===== config.mk =====
export PLATFORM = ihp-sg13g2
export DESIGN_NAME = line_clear_ctrl_flat
export DESIGN_NICKNAME = d
export VERILOG_FILES = /design/src/rtl/line_clear_if.sv /design/src/rtl/line_clear_ctrl.sv /design/src/flat_wrapper.sv
export SDC_FILE = /design/constraint.sdc
export NUM_CORES = 1
export LEC_CHECK = 0
export ABC_CLOCK_PERIOD_IN_PS = 1870
export BUFFER_PORTS_ARGS = -buffer_cell sg13g2_buf_4
export CORE_MARGIN = 20
export CORE_UTILIZATION = 45
export DETAILED_ROUTE_END_ITERATION = 8
export GPL_ROUTABILITY_DRIVEN = 0
export GPL_TIMING_DRIVEN = 0
export HOLD_SLACK_MARGIN = 0.03
export PLACE_DENSITY = 0.72
export SLEW_MARGIN = 20
export SYNTH_ARGS = -nofsm -noshare
export SYNTH_HDL_FRONTEND = slang
export SYNTH_SLANG_ARGS = --single-unit

===== constraint.sdc =====
create_clock -name CLOCK_50 -period 1.87 [get_ports CLOCK_50]
set_clock_uncertainty 0.05 [all_clocks]
set_input_delay 0.2805 -clock CLOCK_50 [delete_from_list [all_inputs] [get_ports CLOCK_50]]
set_output_delay 0.2805 -clock CLOCK_50 [all_outputs]
set_load 0.05 [all_outputs]

===== src/rtl/line_clear_if.sv =====
// Board-side and game-side signals of the line-clear sequencer.
// master: the sequencer; slave: the game FSM plus board model it talks to.
interface line_clear_if #(
    parameter int XW = 4,
    parameter int YW = 5
);
    logic          start;
    logic          busy;
    logic          done;
    logic [4:0]    lines_cleared;
    logic [XW-1:0] rx;
    logic [YW-1:0] ry;
    logic          rdata;
    logic          we;
    logic [XW-1:0] wx;
    logic [YW-1:0] wy;
    logic          wdata;

    modport master (
        input  start, rdata,
        output busy, done, lines_cleared, rx, ry, we, wx, wy, wdata
    );

    modport slave (
        output start, rdata,
        input  busy, done, lines_cleared, rx, ry, we, wx, wy, wdata
    );
endinterface


===== src/rtl/line_clear_ctrl.sv =====
// Row-clear sequencer: scans rows bottom-up, drops everything above a full row by one,
// then blanks row 0 and re-tests the same row. One board cell is touched per cycle.
module line_clear_ctrl #(
    parameter int COLS = 10,
    parameter int ROWS = 20,
    parameter int XW   = 4,
    parameter int YW   = 5
) (
    input  logic          CLOCK_50,
    input  logic          reset,
    line_clear_if.master  bus
);
    typedef enum logic [2:0] {
        S_IDLE  = 3'd0,
        S_CHECK = 3'd1,
        S_SHIFT = 3'd2,
        S_CLEAR = 3'd3,
        S_DONE  = 3'd4
    } state_t;

    localparam logic [XW-1:0] X_LAST = XW'(COLS - 1);
    localparam logic [YW-1:0] Y_LAST = YW'(ROWS - 1);

    state_t        state_q, state_d;
    logic [YW-1:0] cy_q, cy_d, sy_q, sy_d;
    logic [XW-1:0] cx_q, cx_d, sx_q, sx_d;
    logic [4:0]    count_q, count_d;

    logic          busy_q, done_q, we_q;
    logic [4:0]    lines_q;
    logic [XW-1:0] rx_q, wx_q;
    logic [YW-1:0] ry_q, wy_q;

    // Next-state and cursor update for the scan / shift / clear sequence.
    always_comb begin
        state_d = state_q;
        cy_d    = cy_q;
        cx_d    = cx_q;
        sy_d    = sy_q;
        sx_d    = sx_q;
        count_d = count_q;
        case (state_q)
            S_IDLE: begin
                if (bus.start) begin
                    state_d = S_CHECK;
                    cy_d    = Y_LAST;
                    cx_d    = {XW{1'b0}};
                    count_d = 5'd0;
                end else begin
                    state_d = S_IDLE;
                end
            end
            S_CHECK: begin
                if (!bus.rdata) begin
                    if (cy_q == {YW{1'b0}}) begin
                        state_d = S_DONE;
                    end else begin
                        cy_d = cy_q - YW'(1);
                        cx_d = {XW{1'b0}};
                    end
                end else if (cx_q != X_LAST) begin
                    cx_d = cx_q + XW'(1);
                end else begin
                    count_d = count_q + 5'd1;
                    sx_d    = {XW{1'b0}};
                    if (cy_q == {YW{1'b0}}) begin
                        state_d = S_CLEAR;
                    end else begin
                        state_d = S_SHIFT;
                        sy_d    = cy_q;
                    end
                end
            end
            S_SHIFT: begin
                if (sx_q != X_LAST) begin
                    sx_d = sx_q + XW'(1);
                end else begin
                    sx_d = {XW{1'b0}};
                    if (sy_q == YW'(1)) begin
                        state_d = S_CLEAR;
                    end else begin
                        sy_d = sy_q - YW'(1);
                    end
                end
            end
            S_CLEAR: begin
                if (sx_q != X_LAST) begin
                    sx_d = sx_q + XW'(1);
                end else begin
                    sx_d    = {XW{1'b0}};
                    cx_d    = {XW{1'b0}};
                    state_d = S_CHECK;
                end
            end
            S_DONE: begin
                state_d = S_IDLE;
            end
            default: begin
                state_d = S_IDLE;
            end
        endcase
    end

    // State, counters and outputs; outputs are decoded from the next state so they line up with it.
    always_ff @(posedge CLOCK_50 or posedge reset) begin
        if (reset) begin
            state_q <= S_IDLE;
            cy_q    <= {YW{1'b0}};
            cx_q    <= {XW{1'b0}};
            sy_q    <= {YW{1'b0}};
            sx_q    <= {XW{1'b0}};
            count_q <= 5'd0;
            busy_q  <= 1'b0;
            done_q  <= 1'b0;
            we_q    <= 1'b0;
            lines_q <= 5'd0;
            rx_q    <= {XW{1'b0}};
            ry_q    <= {YW{1'b0}};
            wx_q    <= {XW{1'b0}};
            wy_q    <= {YW{1'b0}};
        end else begin
            state_q <= state_d;
            cy_q    <= cy_d;
            cx_q    <= cx_d;
            sy_q    <= sy_d;
            sx_q    <= sx_d;
            count_q <= count_d;
            busy_q  <= (state_d == S_CHECK) || (state_d == S_SHIFT) || (state_d == S_CLEAR);
            done_q  <= (state_d == S_DONE);
            we_q    <= (state_d == S_SHIFT) || (state_d == S_CLEAR);
            wx_q    <= sx_d;
            wy_q    <= (state_d == S_SHIFT) ? sy_d : {YW{1'b0}};
            if (state_d == S_DONE) begin
                lines_q <= count_d;
            end else begin
                lines_q <= lines_q;
            end
            case (state_d)
                S_CHECK: begin
                    rx_q <= cx_d;
                    ry_q <= cy_d;
                end
                S_SHIFT: begin
                    rx_q <= sx_d;
                    ry_q <= sy_d - YW'(1);
                end
                default: begin
                    rx_q <= {XW{1'b0}};
                    ry_q <= {YW{1'b0}};
                end
            endcase
        end
    end

    // The cell read from the row above is written in the same cycle, so wdata follows rdata.
    always_comb begin
        if (state_q == S_SHIFT) begin
            bus.wdata = bus.rdata;
        end else begin
            bus.wdata = 1'b0;
        end
    end

    assign bus.busy          = busy_q;
    assign bus.done          = done_q;
    assign bus.we            = we_q;
    assign bus.lines_cleared = lines_q;
    assign bus.rx            = rx_q;
    assign bus.ry            = ry_q;
    assign bus.wx            = wx_q;
    assign bus.wy            = wy_q;
endmodule


===== src/flat_wrapper.sv =====
// flat-port wrapper written by rule: the top's interface ports become plain ports
module line_clear_ctrl_flat 
#(
    parameter int COLS = 10,
    parameter int ROWS = 20,
    parameter int XW   = 4,
    parameter int YW   = 5
)
  (CLOCK_50, reset, bus_start, bus_rdata, bus_busy, bus_done, bus_lines_cleared, bus_rx, bus_ry, bus_we, bus_wx, bus_wy, bus_wdata);
  line_clear_if #(.XW(XW), .YW(YW)) bus_i ();
  input  logic CLOCK_50;
  input  logic reset;
  input wire logic [$bits(bus_i.start)-1:0] bus_start;
  input wire logic [$bits(bus_i.rdata)-1:0] bus_rdata;
  output wire logic [$bits(bus_i.busy)-1:0] bus_busy;
  output wire logic [$bits(bus_i.done)-1:0] bus_done;
  output wire logic [$bits(bus_i.lines_cleared)-1:0] bus_lines_cleared;
  output wire logic [$bits(bus_i.rx)-1:0] bus_rx;
  output wire logic [$bits(bus_i.ry)-1:0] bus_ry;
  output wire logic [$bits(bus_i.we)-1:0] bus_we;
  output wire logic [$bits(bus_i.wx)-1:0] bus_wx;
  output wire logic [$bits(bus_i.wy)-1:0] bus_wy;
  output wire logic [$bits(bus_i.wdata)-1:0] bus_wdata;
  assign bus_i.start = bus_start;
  assign bus_i.rdata = bus_rdata;
  assign bus_busy = bus_i.busy;
  assign bus_done = bus_i.done;
  assign bus_lines_cleared = bus_i.lines_cleared;
  assign bus_rx = bus_i.rx;
  assign bus_ry = bus_i.ry;
  assign bus_we = bus_i.we;
  assign bus_wx = bus_i.wx;
  assign bus_wy = bus_i.wy;
  assign bus_wdata = bus_i.wdata;
  line_clear_ctrl #(.COLS(COLS), .ROWS(ROWS), .XW(XW), .YW(YW)) u_core (.CLOCK_50(CLOCK_50), .reset(reset), .bus(bus_i));
endmodule

Word level (Yosys, flattened, before mapping):

Index checks and enable logic that the tools add are counted.

* memories: 0
* output and inout port bits: 27
* latch bits: 0
* flip-flop bits (word level): 48
* bits in read-only memories: 0
* RAM bits: 0
* word-level logic and storage cells: 72

* add/sub/neg operators: 6
* mux-type cells: 37
* multiply operators: 0
* divide/modulo/power cells: 0
* reductions and logical operators: 6
* shift-type cells: 0
* bitwise operators: 0
* eq/ne operators: 10
* order comparisons: 0

Operator list (count)
* $mux 5: 12
* $pmux 5 s2: 4
* $mux 4: 8
* $mux 3: 6
* $pmux 4 s2: 2
* $sub 5x1->5 const B: 3
* $eq 3x2->1 const B: 4
* $pmux 3 s4: 1
* $pmux 4 s3: 1
* $add 4x1->4 const B: 2
* $ne 4x4->1 const B: 2
* $eq 3x1->1 const B: 2
* $add 5x1->5 const B: 1
* $eq 5x1->1 const B: 1
* $logic_not 5->1: 1
* $eq 3x3->1 const B: 1
* $logic_not 3->1: 1
* $logic_or 1x1->1: 3
* $mux 1: 3
* $reduce_or 2->1: 1

Longest topological paths before layout:

Gate-level depths: netlist (run 1).

* depth after elaboration: 8
* mapped depth: 9
* depth with buffers taken out: 7

Worst setup path before layout (run 1):

OpenSTA, ideal clock, no wires.

* kind: register to register
* start: reg u_core.bus.we (netlist name)
* end: reg u_core.ry_q[4], in the netlist u_core.bus.ry[4]
* setup time: 0.120 ns
* setup slack: 0.073 ns
* arrival: 1.627 ns
* period minus slack after synthesis: 1.797 ns
* path buffers: 0
* data required time: 1.700 ns
* stages on the path, launching flop included: 8
* cells stage by stage: dfrbpq_1 -> nand2b_2 -> nor4_2 -> a21oi_2 -> a221oi_1 -> nand4_1 -> or3_1 -> nand3_1

RTL lines
* end signal, assigned: RTL line line_clear_ctrl.sv:118 `ry_q <= {YW{1'b0}};`
* end signal, assigned: RTL line line_clear_ctrl.sv:141 `ry_q <= cy_d;`
* end signal, assigned: RTL line line_clear_ctrl.sv:145 `ry_q <= sy_d - YW'(1);`
* end, declared: RTL line line_clear_ctrl.sv:32 `logic [YW-1:0] ry_q, wy_q;`

==> results of run 1 <==
## routing by layer
metal	track usage (%)	wire [um]	vias to the layer above
Metal5	0	0	-
Metal4	0.180	278	0
Metal3	9.53	3500	44
Metal2	13.2	3640	858
Metal1	-	-	1018
## flip-flops by register name (all words and copies together), names as in the netlist
name	flops
u_core.sy_q	5
u_core.cx_q	4
u_core.bus.lines_cleared	5
u_core.bus.ry	5
u_core.cy_q	5
u_core.bus.we	1
u_core.bus.busy	1
u_core.bus.done	1
u_core.bus.wy	5
u_core.bus.rx	4
u_core.state_q	1
u_core.sx_q	4
u_core.count_q	5
## Yosys cell counts (5+ instances only)
| master | count |
|---|---|
| nand2b_1 | 7 |
| inv_1 | 19 |
| nand3b_1 | 6 |
| o21ai_1 | 30 |
| and2_1 | 5 |
| xnor2_1 | 5 |
| nor2_1 | 14 |
| a21o_1 | 7 |
| nor3_1 | 7 |
| nand2_1 | 24 |
| nor2b_1 | 6 |
| mux2_1 | 6 |
| nand3_1 | 12 |
| dfrbpq_1 | 46 |
| or2_1 | 6 |
| a21oi_1 | 12 |
## final cells by class
cell class,instances,area share [%]
inverters,19,2.09
clock buffers,9,2.64
flip-flops and latches,46,45.6
repair buffers,55,12.7
clock inverters,2,0.220
multi-input cells,176,35.8
plain buffers,4,0.918
## power by group through the flow
stage	Sequential [uW]	Combinational, uW	Clock [uW]
after global placement	1830	1150	0
after detailed placement	1830	1190	0
after floorplan	2000	642	0
after global routing	1830	1360	433
final	1810	1250	386
after CTS	1810	1210	399
## cell families after synthesis
group / Yosys count / share of synthesized area (%)
flops: 46 / 54.0
xor+xnor: 6 / 2.09
compound gates: 58 / 14.1
mux: 6 / 2.61
buf+inv: 23 / 3.57
simple gates: 106 / 23.6
## worst max-delay path, delay by kind of cell (launching register included)
| family | cells | cell delay (ns) |
|---|---|---|
| and+or+nand+nor | 5 | 0.69 |
| buffers and inverters | 3 | 0.45 |
| AOI/OAI and AO/OA | 2 | 0.26 |
| DFF | 1 | 0.20 |
## cell usage in the layout, fill, tap and decap left out, drive strengths merged
cell / Yosys / layout
nor2: 15 / 15
o21ai: 30 / 30
and2: 5 / 5
xor2: 1 / 1
inv: 19 / 21
xnor2: 5 / 5
nand3b: 6 / 6
nand2: 26 / 26
or2: 8 / 8
nor4: 3 / 3
mux2: 6 / 6
nor2b: 6 / 6
nand3: 12 / 12
dfrbpq: 46 / 46
nand2b: 9 / 9
nor3: 7 / 7
or4: 2 / 2
and3: 3 / 3
a21oi: 13 / 13
a21o: 7 / 7
buf: 4 / 68
nand4: 2 / 2
or3: 2 / 2
a22oi: 4 / 4
a221oi: 4 / 4
## through the flow
stage	cell area, sq um	power, uW	hold slack, ns	setup slack, ns
2_1_floorplan	4170	2650	0.235	0.0730
5_1_grt	4940	3630	0.282	-0.00355
6_report	4940	3450	0.273	0.102
3_3_place_gp	4600	2990	0.254	-0.0998
4_1_cts	4870	3420	0.276	0.0159
3_5_place_dp	4700	3020	0.258	-0.179
## final timing paths
path                                                           end  slack, ns                                    start  depth (start not counted)
setup reg to reg                        u_core.bus.ry[4]$_DFF_PP0_       0.10                  u_core.bus.we$_DFF_PP0_                         10
min in group asynchronous                 u_core.sx_q[1]$_DFF_PP0_       0.38                                    reset                          3
setup / recovery                        u_core.bus.ry[4]$_DFF_PP0_       0.10                  u_core.bus.we$_DFF_PP0_                         10
hold / removal             u_core.bus.lines_cleared[3]$_DFFE_PP0P_       0.27  u_core.bus.lines_cleared[3]$_DFFE_PP0P_                          1
hold reg to reg            u_core.bus.lines_cleared[3]$_DFFE_PP0P_       0.27  u_core.bus.lines_cleared[3]$_DFFE_PP0P_                          1
max in group asynchronous  u_core.bus.lines_cleared[4]$_DFFE_PP0P_       1.08                                    reset                          4
## timing repair
action,4_1_cts,5_1_grt
setup buffers,4,8
pin swaps,3,2
gates resized for setup,1,1
setup endpoints to repair,4,11
==> summary.md, run 1 <==
| Metric | Value |
|---|---|
| Status | `finished, final reports clean` |
| Startpoint types | `register` |
| Switching Share | `31.7%` |
| Final Cycle Share | `94.5%` |
| Clock sinks | `46` |
| Endpoints failing setup | `0` |
| Tot GR Track Use | `5.63%` |
| Chip width | `136 um` |
| Post-route ant nets | `0` |
| Final wirelength | `7.42 mm` |
| CP max-delay cell | `dfrbpq_1` |
| Initial DRC Count | `103` |
| Synth Warn # | `1` |
| Area contributors post-synth | `dfrbpq_1, o21ai_1, nand2_1` |
| DR vias | `1920` |
| Critical Path Fanout Max | `8` |
| Worst-Margin Slew | `0.327 ns` |
| CP cell instances | `buf_1 -> nand2b_2 -> nor4_2 -> buf_4 -> a21oi_2 -> a221oi_1 -> buf_2 -> nand4_1 -> or3_1 -> nand3_1` |
| Peak Freq | `566 MHz` |
| Hold Path Class | `reg -> reg` |
| Yosys top cell area share | `54.0%` |
| DR WL/cell | `23.9 um` |
| Max Cap Viol | `0` |
| Core Area | `8710 sq um` |
| Initial antenna violation count | `0` |
| Residual DRC | `0` |
| Via density | `6.17` |
| Site Rows | `24` |
| Crit. End Element | `register` |
| Die Area | `18600 sq um` |
| Longest Clk Path Bufs | `2` |
| Filler cell count in the final layout | `494` |
| Port buffer count | `30` |
| Max-fanout violation count | `0` |
| Hpwl dp | `5.70 mm` |
| Multi-input gate area | `1770 sq um` |
| Comb power frac | `36.2%` |
| Period minus WS final | `1.77 ns` |
| DR pass1 iterations | `4` |
| Die height | `136 um` |
| Internal Power | `2350 uW` |
| I/O pin count | `31` |
| Power density cells | `698 nW/um^2` |
| Register bit total from synthesis | `46` |
| Share of layout cells above drive strength 1 | `17.4%` |
| Netlist cell types | `33` |
| Top_reg_cell synth | `dfrbpq_1` |
| Clock-pin slew on the worst setup and hold paths | `0.04 ns` |
| Peak supply drop | `7010 uV` |
| Layout Cells excl Fill | `311` |
| Setup TNS | `0 ns` |
| Syn nets | `249` |
| Clock Latency Late Sink | `0.23 ns` |
| Slew Limit Fails | `0` |
| Relative slew slack | `87.0%` |
| Switch Pwr | `1090 uW` |
| Vias in the first global route | `1876` |
| Clock network power share | `11.2%` |
| GRT Residual Overflow | `0` |
| Initial Utilization | `47.9%` |
| Largest stage delay on the critical path | `0.20 ns` |
| Syn_area_per_cell | `17.0 sq um` |
| Htree depth | `3` |
| Synth Cell Area | `4170 sq um` |
| Hold-fix buffers at CTS | `0` |
| NumNets Final | `315` |
| Syn-to-layout area delta | `18.5%` |
| Gate Count Post-Synth | `245` |
| CTS tree | `done` |
| Critical Path RT | `1.93 ns` |
| Register area | `2250 sq um` |
| Flop pwr share | `52.6%` |
| Area leader, netlist | `dfrbpq_1` |
| P_leak | `0.261 uW` |
| Crit Path Category | `reg -> reg` |
| TAP cells | `0` |
| Clock Tree Root | `buf_4` |
| Largest net degree at the start of global routing | `9` |
| Final antenna diode count | `0` |
| Final Core Density | `56.7%` |
| Number of hold violations in the final report | `0` |
| Critical Path AT | `1.83 ns` |
| First-pass GRT wire length | `11.4 mm` |
| Seq/Total Area, Yosys | `54.0%` |
| Dpl cells | `288` |
| CTS buffer count | `9` |
Power figures use the tool's default switching activity.
==> run 2, diff against run 1 <==
--- a/config.mk
+++ b/config.mk
@@ -7,7 +7,7 @@
 export LEC_CHECK = 0
 export ABC_CLOCK_PERIOD_IN_PS = 1870
 export BUFFER_PORTS_ARGS = -buffer_cell sg13g2_buf_4
-export CORE_MARGIN = 20
+export CORE_MARGIN = 22
 export CORE_UTILIZATION = 45
 export DETAILED_ROUTE_END_ITERATION = 8
 export GPL_ROUTABILITY_DRIVEN = 0
==> run 2 against run 1 <==
Cell count fell by 0.96%; fmax up 2.5%; core utilization shrank 2.5 points; largest power group unchanged; sequential power is essentially flat; setup slack better by 0.044 ns; clock power up 1%; via count fell by 1.7%; clock-buffer cell count stayed put; global-route usage shrank 0.23 points; register-to-register slack improved by 0.04 ns; hold slack lost 0.0010 ns; largest cell class unchanged.
==> summary.md, run 2 (synthesized netlist as in run 1, its figures left out) <==
| Metric | Value |
|---|---|
| Status | `finished, final reports clean` |
| Via density | `6.13 (-0.76%)` |
| Relative slew slack | `88.9% (+1.9 points)` |
| Worst-Margin Slew | `0.279 ns (-0.0477 ns)` |
| Post-route ant nets | `0 (unchanged)` |
| Internal Power | `2340 uW (-0.61%)` |
| Die Area | `19700 sq um (+6.0%)` |
| Vias in the first global route | `1991 (+6.1%)` |
| Critical Path Fanout Max | `8 (unchanged)` |
| Chip width | `140 um (+2.9%)` |
| Final Cycle Share | `92.2% (-2.3 points)` |
| Switching Share | `31.9% (+0.15 points)` |
| Filler cell count in the final layout | `518 (+4.9%)` |
| Core Area | `9070 sq um (+4.2%)` |
| Peak Freq | `580 MHz (+2.5%)` |
| Initial antenna violation count | `0 (unchanged)` |
| Htree depth | `3 (unchanged)` |
| Startpoint types | `register` |
| Clock Latency Late Sink | `0.23 ns (about the same)` |
| Dpl cells | `288 (unchanged)` |
| GRT Residual Overflow | `0 (unchanged)` |
| Period minus WS final | `1.72 ns (-0.0436 ns)` |
| Hpwl dp | `5.69 mm (-0.28%)` |
| Peak supply drop | `8710 uV (+24%)` |
| Metal2 Wirelength | `3.79 mm (+4.2%)` |
| Crit Path Category | `reg -> reg` |
| Longest Clk Path Bufs | `2 (unchanged)` |
| Share of layout cells above drive strength 1 | `17.9% (+0.49 points)` |
| DR WL/cell | `23.9 um (+0.14%)` |
| Syn-to-layout area delta | `18.0%` |
| Max Cap Viol | `0 (unchanged)` |
| Hold Path Class | `reg -> reg` |
| Endpoints failing setup | `0 (unchanged)` |
| Critical Path RT | `1.94 ns (about the same)` |
| DR pass1 iterations | `4 (unchanged)` |
| Cell area after layout | `4920 sq um (-0.40%)` |
| Critical Path AT | `1.80 ns (-0.03 ns)` |
| Metal4 Routed Length | `97 um (-65%)` |
| Commonest cells after routing, fill and taps aside | `dfrbpq_1, buf_4, o21ai_1` |
| Setup TNS | `0 ns (unchanged)` |
| DR vias | `1887 (-1.7%)` |
| Area post-placement | `4700 sq um (unchanged)` |
| Initial DRC Count | `84 (-18%)` |
| Tot GR Track Use | `5.40% (-0.23 points)` |
| Clock network power share | `11.4% (+0.2 points)` |
| Metal3 wire length | `3.47 mm (-0.86%)` |
| Site Rows | `25 (+4.2%)` |
| Switch Pwr | `1090 uW (about the same)` |
| CTS buffer count | `9 (unchanged)` |
| Max-fanout violation count | `0 (unchanged)` |
| Final worst slack | `0.146 ns (+0.0436 ns)` |
| Final antenna diode count | `0 (unchanged)` |
| Power density cells | `698 nW/um^2 (about the same)` |
| First-pass GRT wire length | `11.8 mm (+3.5%)` |
| Port buffer count | `30 (unchanged)` |
| Reg2Reg Depth | `10 (unchanged)` |
| Commonest non-fill, non-tap cell in the layout | `dfrbpq_1` |
| Final wirelength | `7.36 mm (-0.82%)` |
| Clock-pin slew on the worst setup and hold paths | `0.05 ns (about the same)` |
| P_leak | `0.283 uW (+8.5%)` |
| NumNets Final | `312 (-0.95%)` |
| Flop pwr share | `52.7% (about the same)` |
| Residual DRC | `0 (unchanged)` |
| Initial Utilization | `46.0% (-1.9 points)` |
| PnR Total Power | `3430 uW (-0.38%)` |
| Crit. End Element | `register` |
| Flop2flop setup slack | `0.15 ns (+0.04 ns)` |
| Largest net degree at the start of global routing | `9 (unchanged)` |
| Hold path cells | `1 (unchanged)` |
| Pre-CTS setup slack | `-0.137 ns (+0.0427 ns)` |
| Clock sinks | `46 (unchanged)` |
| Slew Limit Fails | `0 (unchanged)` |
| RSZ-0062 raised after global routing | `false` |
| Layout Cells excl Fill | `308 (-0.96%)` |
| Comb power frac | `36.0% (-0.2 points)` |
| TAP cells | `0 (unchanged)` |
| Number of hold violations in the final report | `0 (unchanged)` |
| Die height | `140 um (+2.9%)` |
| CTS tree | `done` |
| I/O pin count | `31 (unchanged)` |
| Clock Tree Root | `buf_4` |
run 2: changes by cell type in the layout (fill, tap and decap cells not counted):
cell,before,now
buf_1,24,21
buf_2,3,4
buf_4,40,39
nor3_1,7,6
nor3_2,0,1
run 2: final cells by class:
type,instances,area [sq um],share of cell area (%)
buffer,4,45.4,0.922
clock buffer,9,131,2.65
clock inverter,2,10.9,0.221
inverter,19,103,2.10
multi-input combinational,176,1770,36.1
sequential,46,2250,45.8
timing repair buffer,52,602,12.2
run 2: stage by stage:
stage               utilization, %  hold slack (ns)
finish                        54.2            0.272
global route                  54.2            0.289
CTS                           53.8            0.277
detailed placement            51.8            0.262
global placement              50.8            0.253
floorplan                        -            0.235
run 2: per-layer routing:
layer | global-route usage, % | share of wire, % | vias up
Metal5 | 0 | 0 | -
Metal4 | 0.0479 | 1.3 | 0
Metal3 | 9.20 | 47 | 27
Metal2 | 12.8 | 51 | 852
Metal1 | - | - | 1008
run 2: path summary, 6_finish.rpt:
path / endpoint / from
max: u_core.bus.ry[4]$_DFF_PP0_ / u_core.bus.we$_DFF_PP0_
min: u_core.bus.lines_cleared[2]$_DFFE_PP0P_ / u_core.bus.lines_cleared[2]$_DFFE_PP0P_
max reg2reg: u_core.bus.ry[4]$_DFF_PP0_ / u_core.bus.we$_DFF_PP0_
min reg2reg: u_core.bus.lines_cleared[2]$_DFFE_PP0P_ / u_core.bus.lines_cleared[2]$_DFFE_PP0P_
max in group asynchronous: u_core.cx_q[0]$_DFF_PP0_ / reset
min in group asynchronous: u_core.count_q[4]$_DFF_PP0_ / reset
run 2: critical path, stage by stage (launching register included):
cell and delay (ns):
dfrbpq_1 0.20, buf_1 0.13, nand2b_2 0.19, nor4_2 0.14, buf_2 0.18, a21oi_2 0.10
a221oi_1 0.15, buf_2 0.13, nand4_1 0.14, or3_1 0.17, nand3_1 0.04
run 2: power groups by stage:
stage / Sequential [uW] / Clock [uW] / Combinational [uW]
floorplan: 2000 / 0 / 642
global placement: 1830 / 0 / 1160
detailed placement: 1820 / 0 / 1200
CTS: 1810 / 399 / 1220
global route: 1830 / 435 / 1350
finish: 1810 / 390 / 1240
run 2: repair_timing:
item | CTS | global route
endpoints found under the setup margin | 4 | 10
resized for setup | 1 | 1
cloned | 0 | 0
setup buffers | 5 | 4
pin swaps | 2 | 3
hold buffers | 0 | 0
==> run 3, diff against run 2 <==
--- a/config.mk
+++ b/config.mk
@@ -5,7 +5,6 @@
 export SDC_FILE = /design/constraint.sdc
 export NUM_CORES = 1
 export LEC_CHECK = 0
-export ABC_CLOCK_PERIOD_IN_PS = 1870
 export BUFFER_PORTS_ARGS = -buffer_cell sg13g2_buf_4
 export CORE_MARGIN = 22
 export CORE_UTILIZATION = 45
==> constraint.sdc (replaced) <==
create_clock -name CLOCK_50 -period 1.87 [get_ports CLOCK_50]
set_clock_uncertainty 0.05 [all_clocks]
set_input_delay 0.374 -clock CLOCK_50 [delete_from_list [all_inputs] [get_ports CLOCK_50]]
set_output_delay 0.374 -clock CLOCK_50 [all_outputs]
set_load 0.05 [all_outputs]
==> run 3 against run 2 <==
Sequential share of layout area about the same; wire length fell by 0.16%; register-to-register slack hardly changed; largest power group unchanged; largest cell class unchanged.
==> summary.md, run 3 (synthesized netlist as in run 1, its figures left out) <==
| Metric | Value |
|---|---|
| Final wirelength | `7.35 mm (-0.16%)` |
| Syn-to-layout area delta | `18.1% (about the same)` |
| Site Rows | `25 (unchanged)` |
| Largest stage delay on the critical path | `0.20 ns (about the same)` |
| Clock Tree Root | `buf_4` |
| Critical Path AT | `1.80 ns (about the same)` |
| First-pass GRT wire length | `11.8 mm (unchanged)` |
| CTS tree | `done` |
| DR pass1 iterations | `4 (unchanged)` |
| Peak Freq | `579 MHz (-0.18%)` |
| Final Core Density | `54.3% (about the same)` |
| Clock-pin slew on the worst setup and hold paths | `0.05 ns (about the same)` |
| Peak supply drop | `8680 uV (-0.38%)` |
| Number of hold violations in the final report | `0 (unchanged)` |
| Register area | `2250 sq um (unchanged)` |
| Worst-Margin Slew | `0.286 ns (+0.00648 ns)` |
| Post-route ant nets | `0 (unchanged)` |
| Metal3 wire length | `3.45 mm (-0.58%)` |
| Final Cycle Share | `92.4% (+0.16 points)` |
| Status | `finished, final reports clean` |
| Port buffer count | `30 (unchanged)` |
| Period minus WS final | `1.73 ns (+0.00304 ns)` |
| CP max-delay cell | `dfrbpq_1` |
| Die height | `140 um (unchanged)` |
| Commonest non-fill, non-tap cell in the layout | `dfrbpq_1` |
| Vias in the first global route | `1991 (unchanged)` |
| P_leak | `0.283 uW (about the same)` |
| Tot GR Track Use | `5.40% (unchanged)` |
| Initial DRC Count | `65 (-23%)` |
| Longest Clk Path Bufs | `2 (unchanged)` |
| Clock Latency Late Sink | `0.23 ns (about the same)` |
| Hpwl dp | `5.69 mm (unchanged)` |
| I/O pin count | `31 (unchanged)` |
| Metal4 Routed Length | `142 um (+46%)` |
| Multi-input gate area | `1780 sq um (+0.20%)` |
| Startpoint types | `register` |
| Cell mode on critical path | `buf_2` |
| Hold-fix buffers at CTS | `0 (unchanged)` |
| RSZ-0062 raised after global routing | `false` |
| Crit Path Category | `reg -> reg` |
| CP cell instances | `buf_1 -> nand2b_2 -> nor4_2 -> buf_2 -> a21oi_2 -> a221oi_1 -> buf_2 -> nand4_1 -> or3_1 -> nand3_1` |
| GRT Residual Overflow | `0 (unchanged)` |
| Chip width | `140 um (unchanged)` |
| Setup TNS | `0 ns (unchanged)` |
| DR WL/cell | `23.9 um (-0.16%)` |
| NumNets Final | `312 (unchanged)` |
| Final antenna diode count | `0 (unchanged)` |
| Max Cap Viol | `0 (unchanged)` |
| Crit. End Element | `register` |
| Slew Limit Fails | `0 (unchanged)` |
| Via density | `6.12 (-0.11%)` |
| Power density cells | `698 nW/um^2 (about the same)` |
| DR vias | `1885 (-0.11%)` |
| Final worst slack | `0.143 ns (-0.00304 ns)` |
| TAP cells | `0 (unchanged)` |
| Initial antenna violation count | `0 (unchanged)` |
| Die Area | `19700 sq um (unchanged)` |
| Metal2 Wirelength | `3.75 mm (-1.0%)` |
| Initial Utilization | `46.0% (unchanged)` |
| PnR Total Power | `3430 uW (about the same)` |
| Max-fanout violation count | `0 (unchanged)` |
| Residual DRC | `0 (unchanged)` |
| Core Area | `9070 sq um (unchanged)` |
| Hold Path Class | `reg -> reg` |
| CTS buffer count | `9 (unchanged)` |
| Clock sinks | `46 (unchanged)` |
| Relative slew slack | `88.6% (-0.26 points)` |
| Fin Hold WS | `0.272 ns (-0.00000700 ns)` |
| Commonest cells after routing, fill and taps aside | `dfrbpq_1, buf_4, o21ai_1` |
| Pre-CTS setup slack | `-0.150 ns (-0.0132 ns)` |
| Largest net degree at the start of global routing | `9 (unchanged)` |
| Filler cell count in the final layout | `517 (-0.19%)` |
| Critical Path Fanout Max | `8 (unchanged)` |
| Share of layout cells above drive strength 1 | `18.2% (+0.32 points)` |
| Endpoints failing setup | `0 (unchanged)` |
| Critical Path RT | `1.94 ns (about the same)` |
| Htree depth | `3 (unchanged)` |
-- run 3: layer usage --
metal	up-vias	global-route usage, %	part of all wire (%)
Metal2	845	12.8	51
Metal1	1007	-	-
Metal4	0	0.0479	1.9
Metal5	-	0	0
Metal3	33	9.20	47
-- run 3: area by class of cell --
type / instances / share of cell area [%]
clock buffer: 9 / 2.65
sequential: 46 / 45.8
buffer: 4 / 0.921
timing repair buffer: 52 / 12.2
multi-input combinational: 176 / 36.1
clock inverter: 2 / 0.221
inverter: 19 / 2.10
-- run 3: through the flow --
step,cells,area [sq um]
5_1_grt,308,4920
2_1_floorplan,245,4170
6_report,308,4920
4_1_cts,304,4880
3_3_place_gp,275,4600
3_5_place_dp,288,4700
-- run 3: what timing repair did --
item / 4_1_cts / 5_1_grt
cloned: 0 / 0
setup buffers: 5 / 4
resized for setup: 1 / 2
setup endpoints to repair: 4 / 11
pin swaps: 2 / 3
-- run 3: final timing paths --
kind                                                               from                                       to  slack [ns]  depth (start not counted)
worst min-delay path            u_core.bus.lines_cleared[2]$_DFFE_PP0P_  u_core.bus.lines_cleared[2]$_DFFE_PP0P_        0.27                          1
worst max-delay path                            u_core.bus.we$_DFF_PP0_               u_core.bus.ry[4]$_DFF_PP0_        0.14                         10
worst max register to register                  u_core.bus.we$_DFF_PP0_               u_core.bus.ry[4]$_DFF_PP0_        0.14                         10
worst min register to register  u_core.bus.lines_cleared[2]$_DFFE_PP0P_  u_core.bus.lines_cleared[2]$_DFFE_PP0P_        0.27                          1
min in group asynchronous                                         reset              u_core.count_q[4]$_DFF_PP0_        0.44                          3
max in group asynchronous                                         reset                 u_core.cx_q[0]$_DFF_PP0_        0.81                          5
-- run 3: worst max-delay path: cells and delay by family, from the launching register on --
family	cells	cell delay, ns
AO/OA/AOI/OAI	2	0.24
buffers and inverters	3	0.44
flip-flops	1	0.20
AND/OR/NAND/NOR	5	0.68
-- run 3: where the power goes --
part	switching, uW	internal (uW)
registers	129	1680
logic	756	481
clock network	208	180
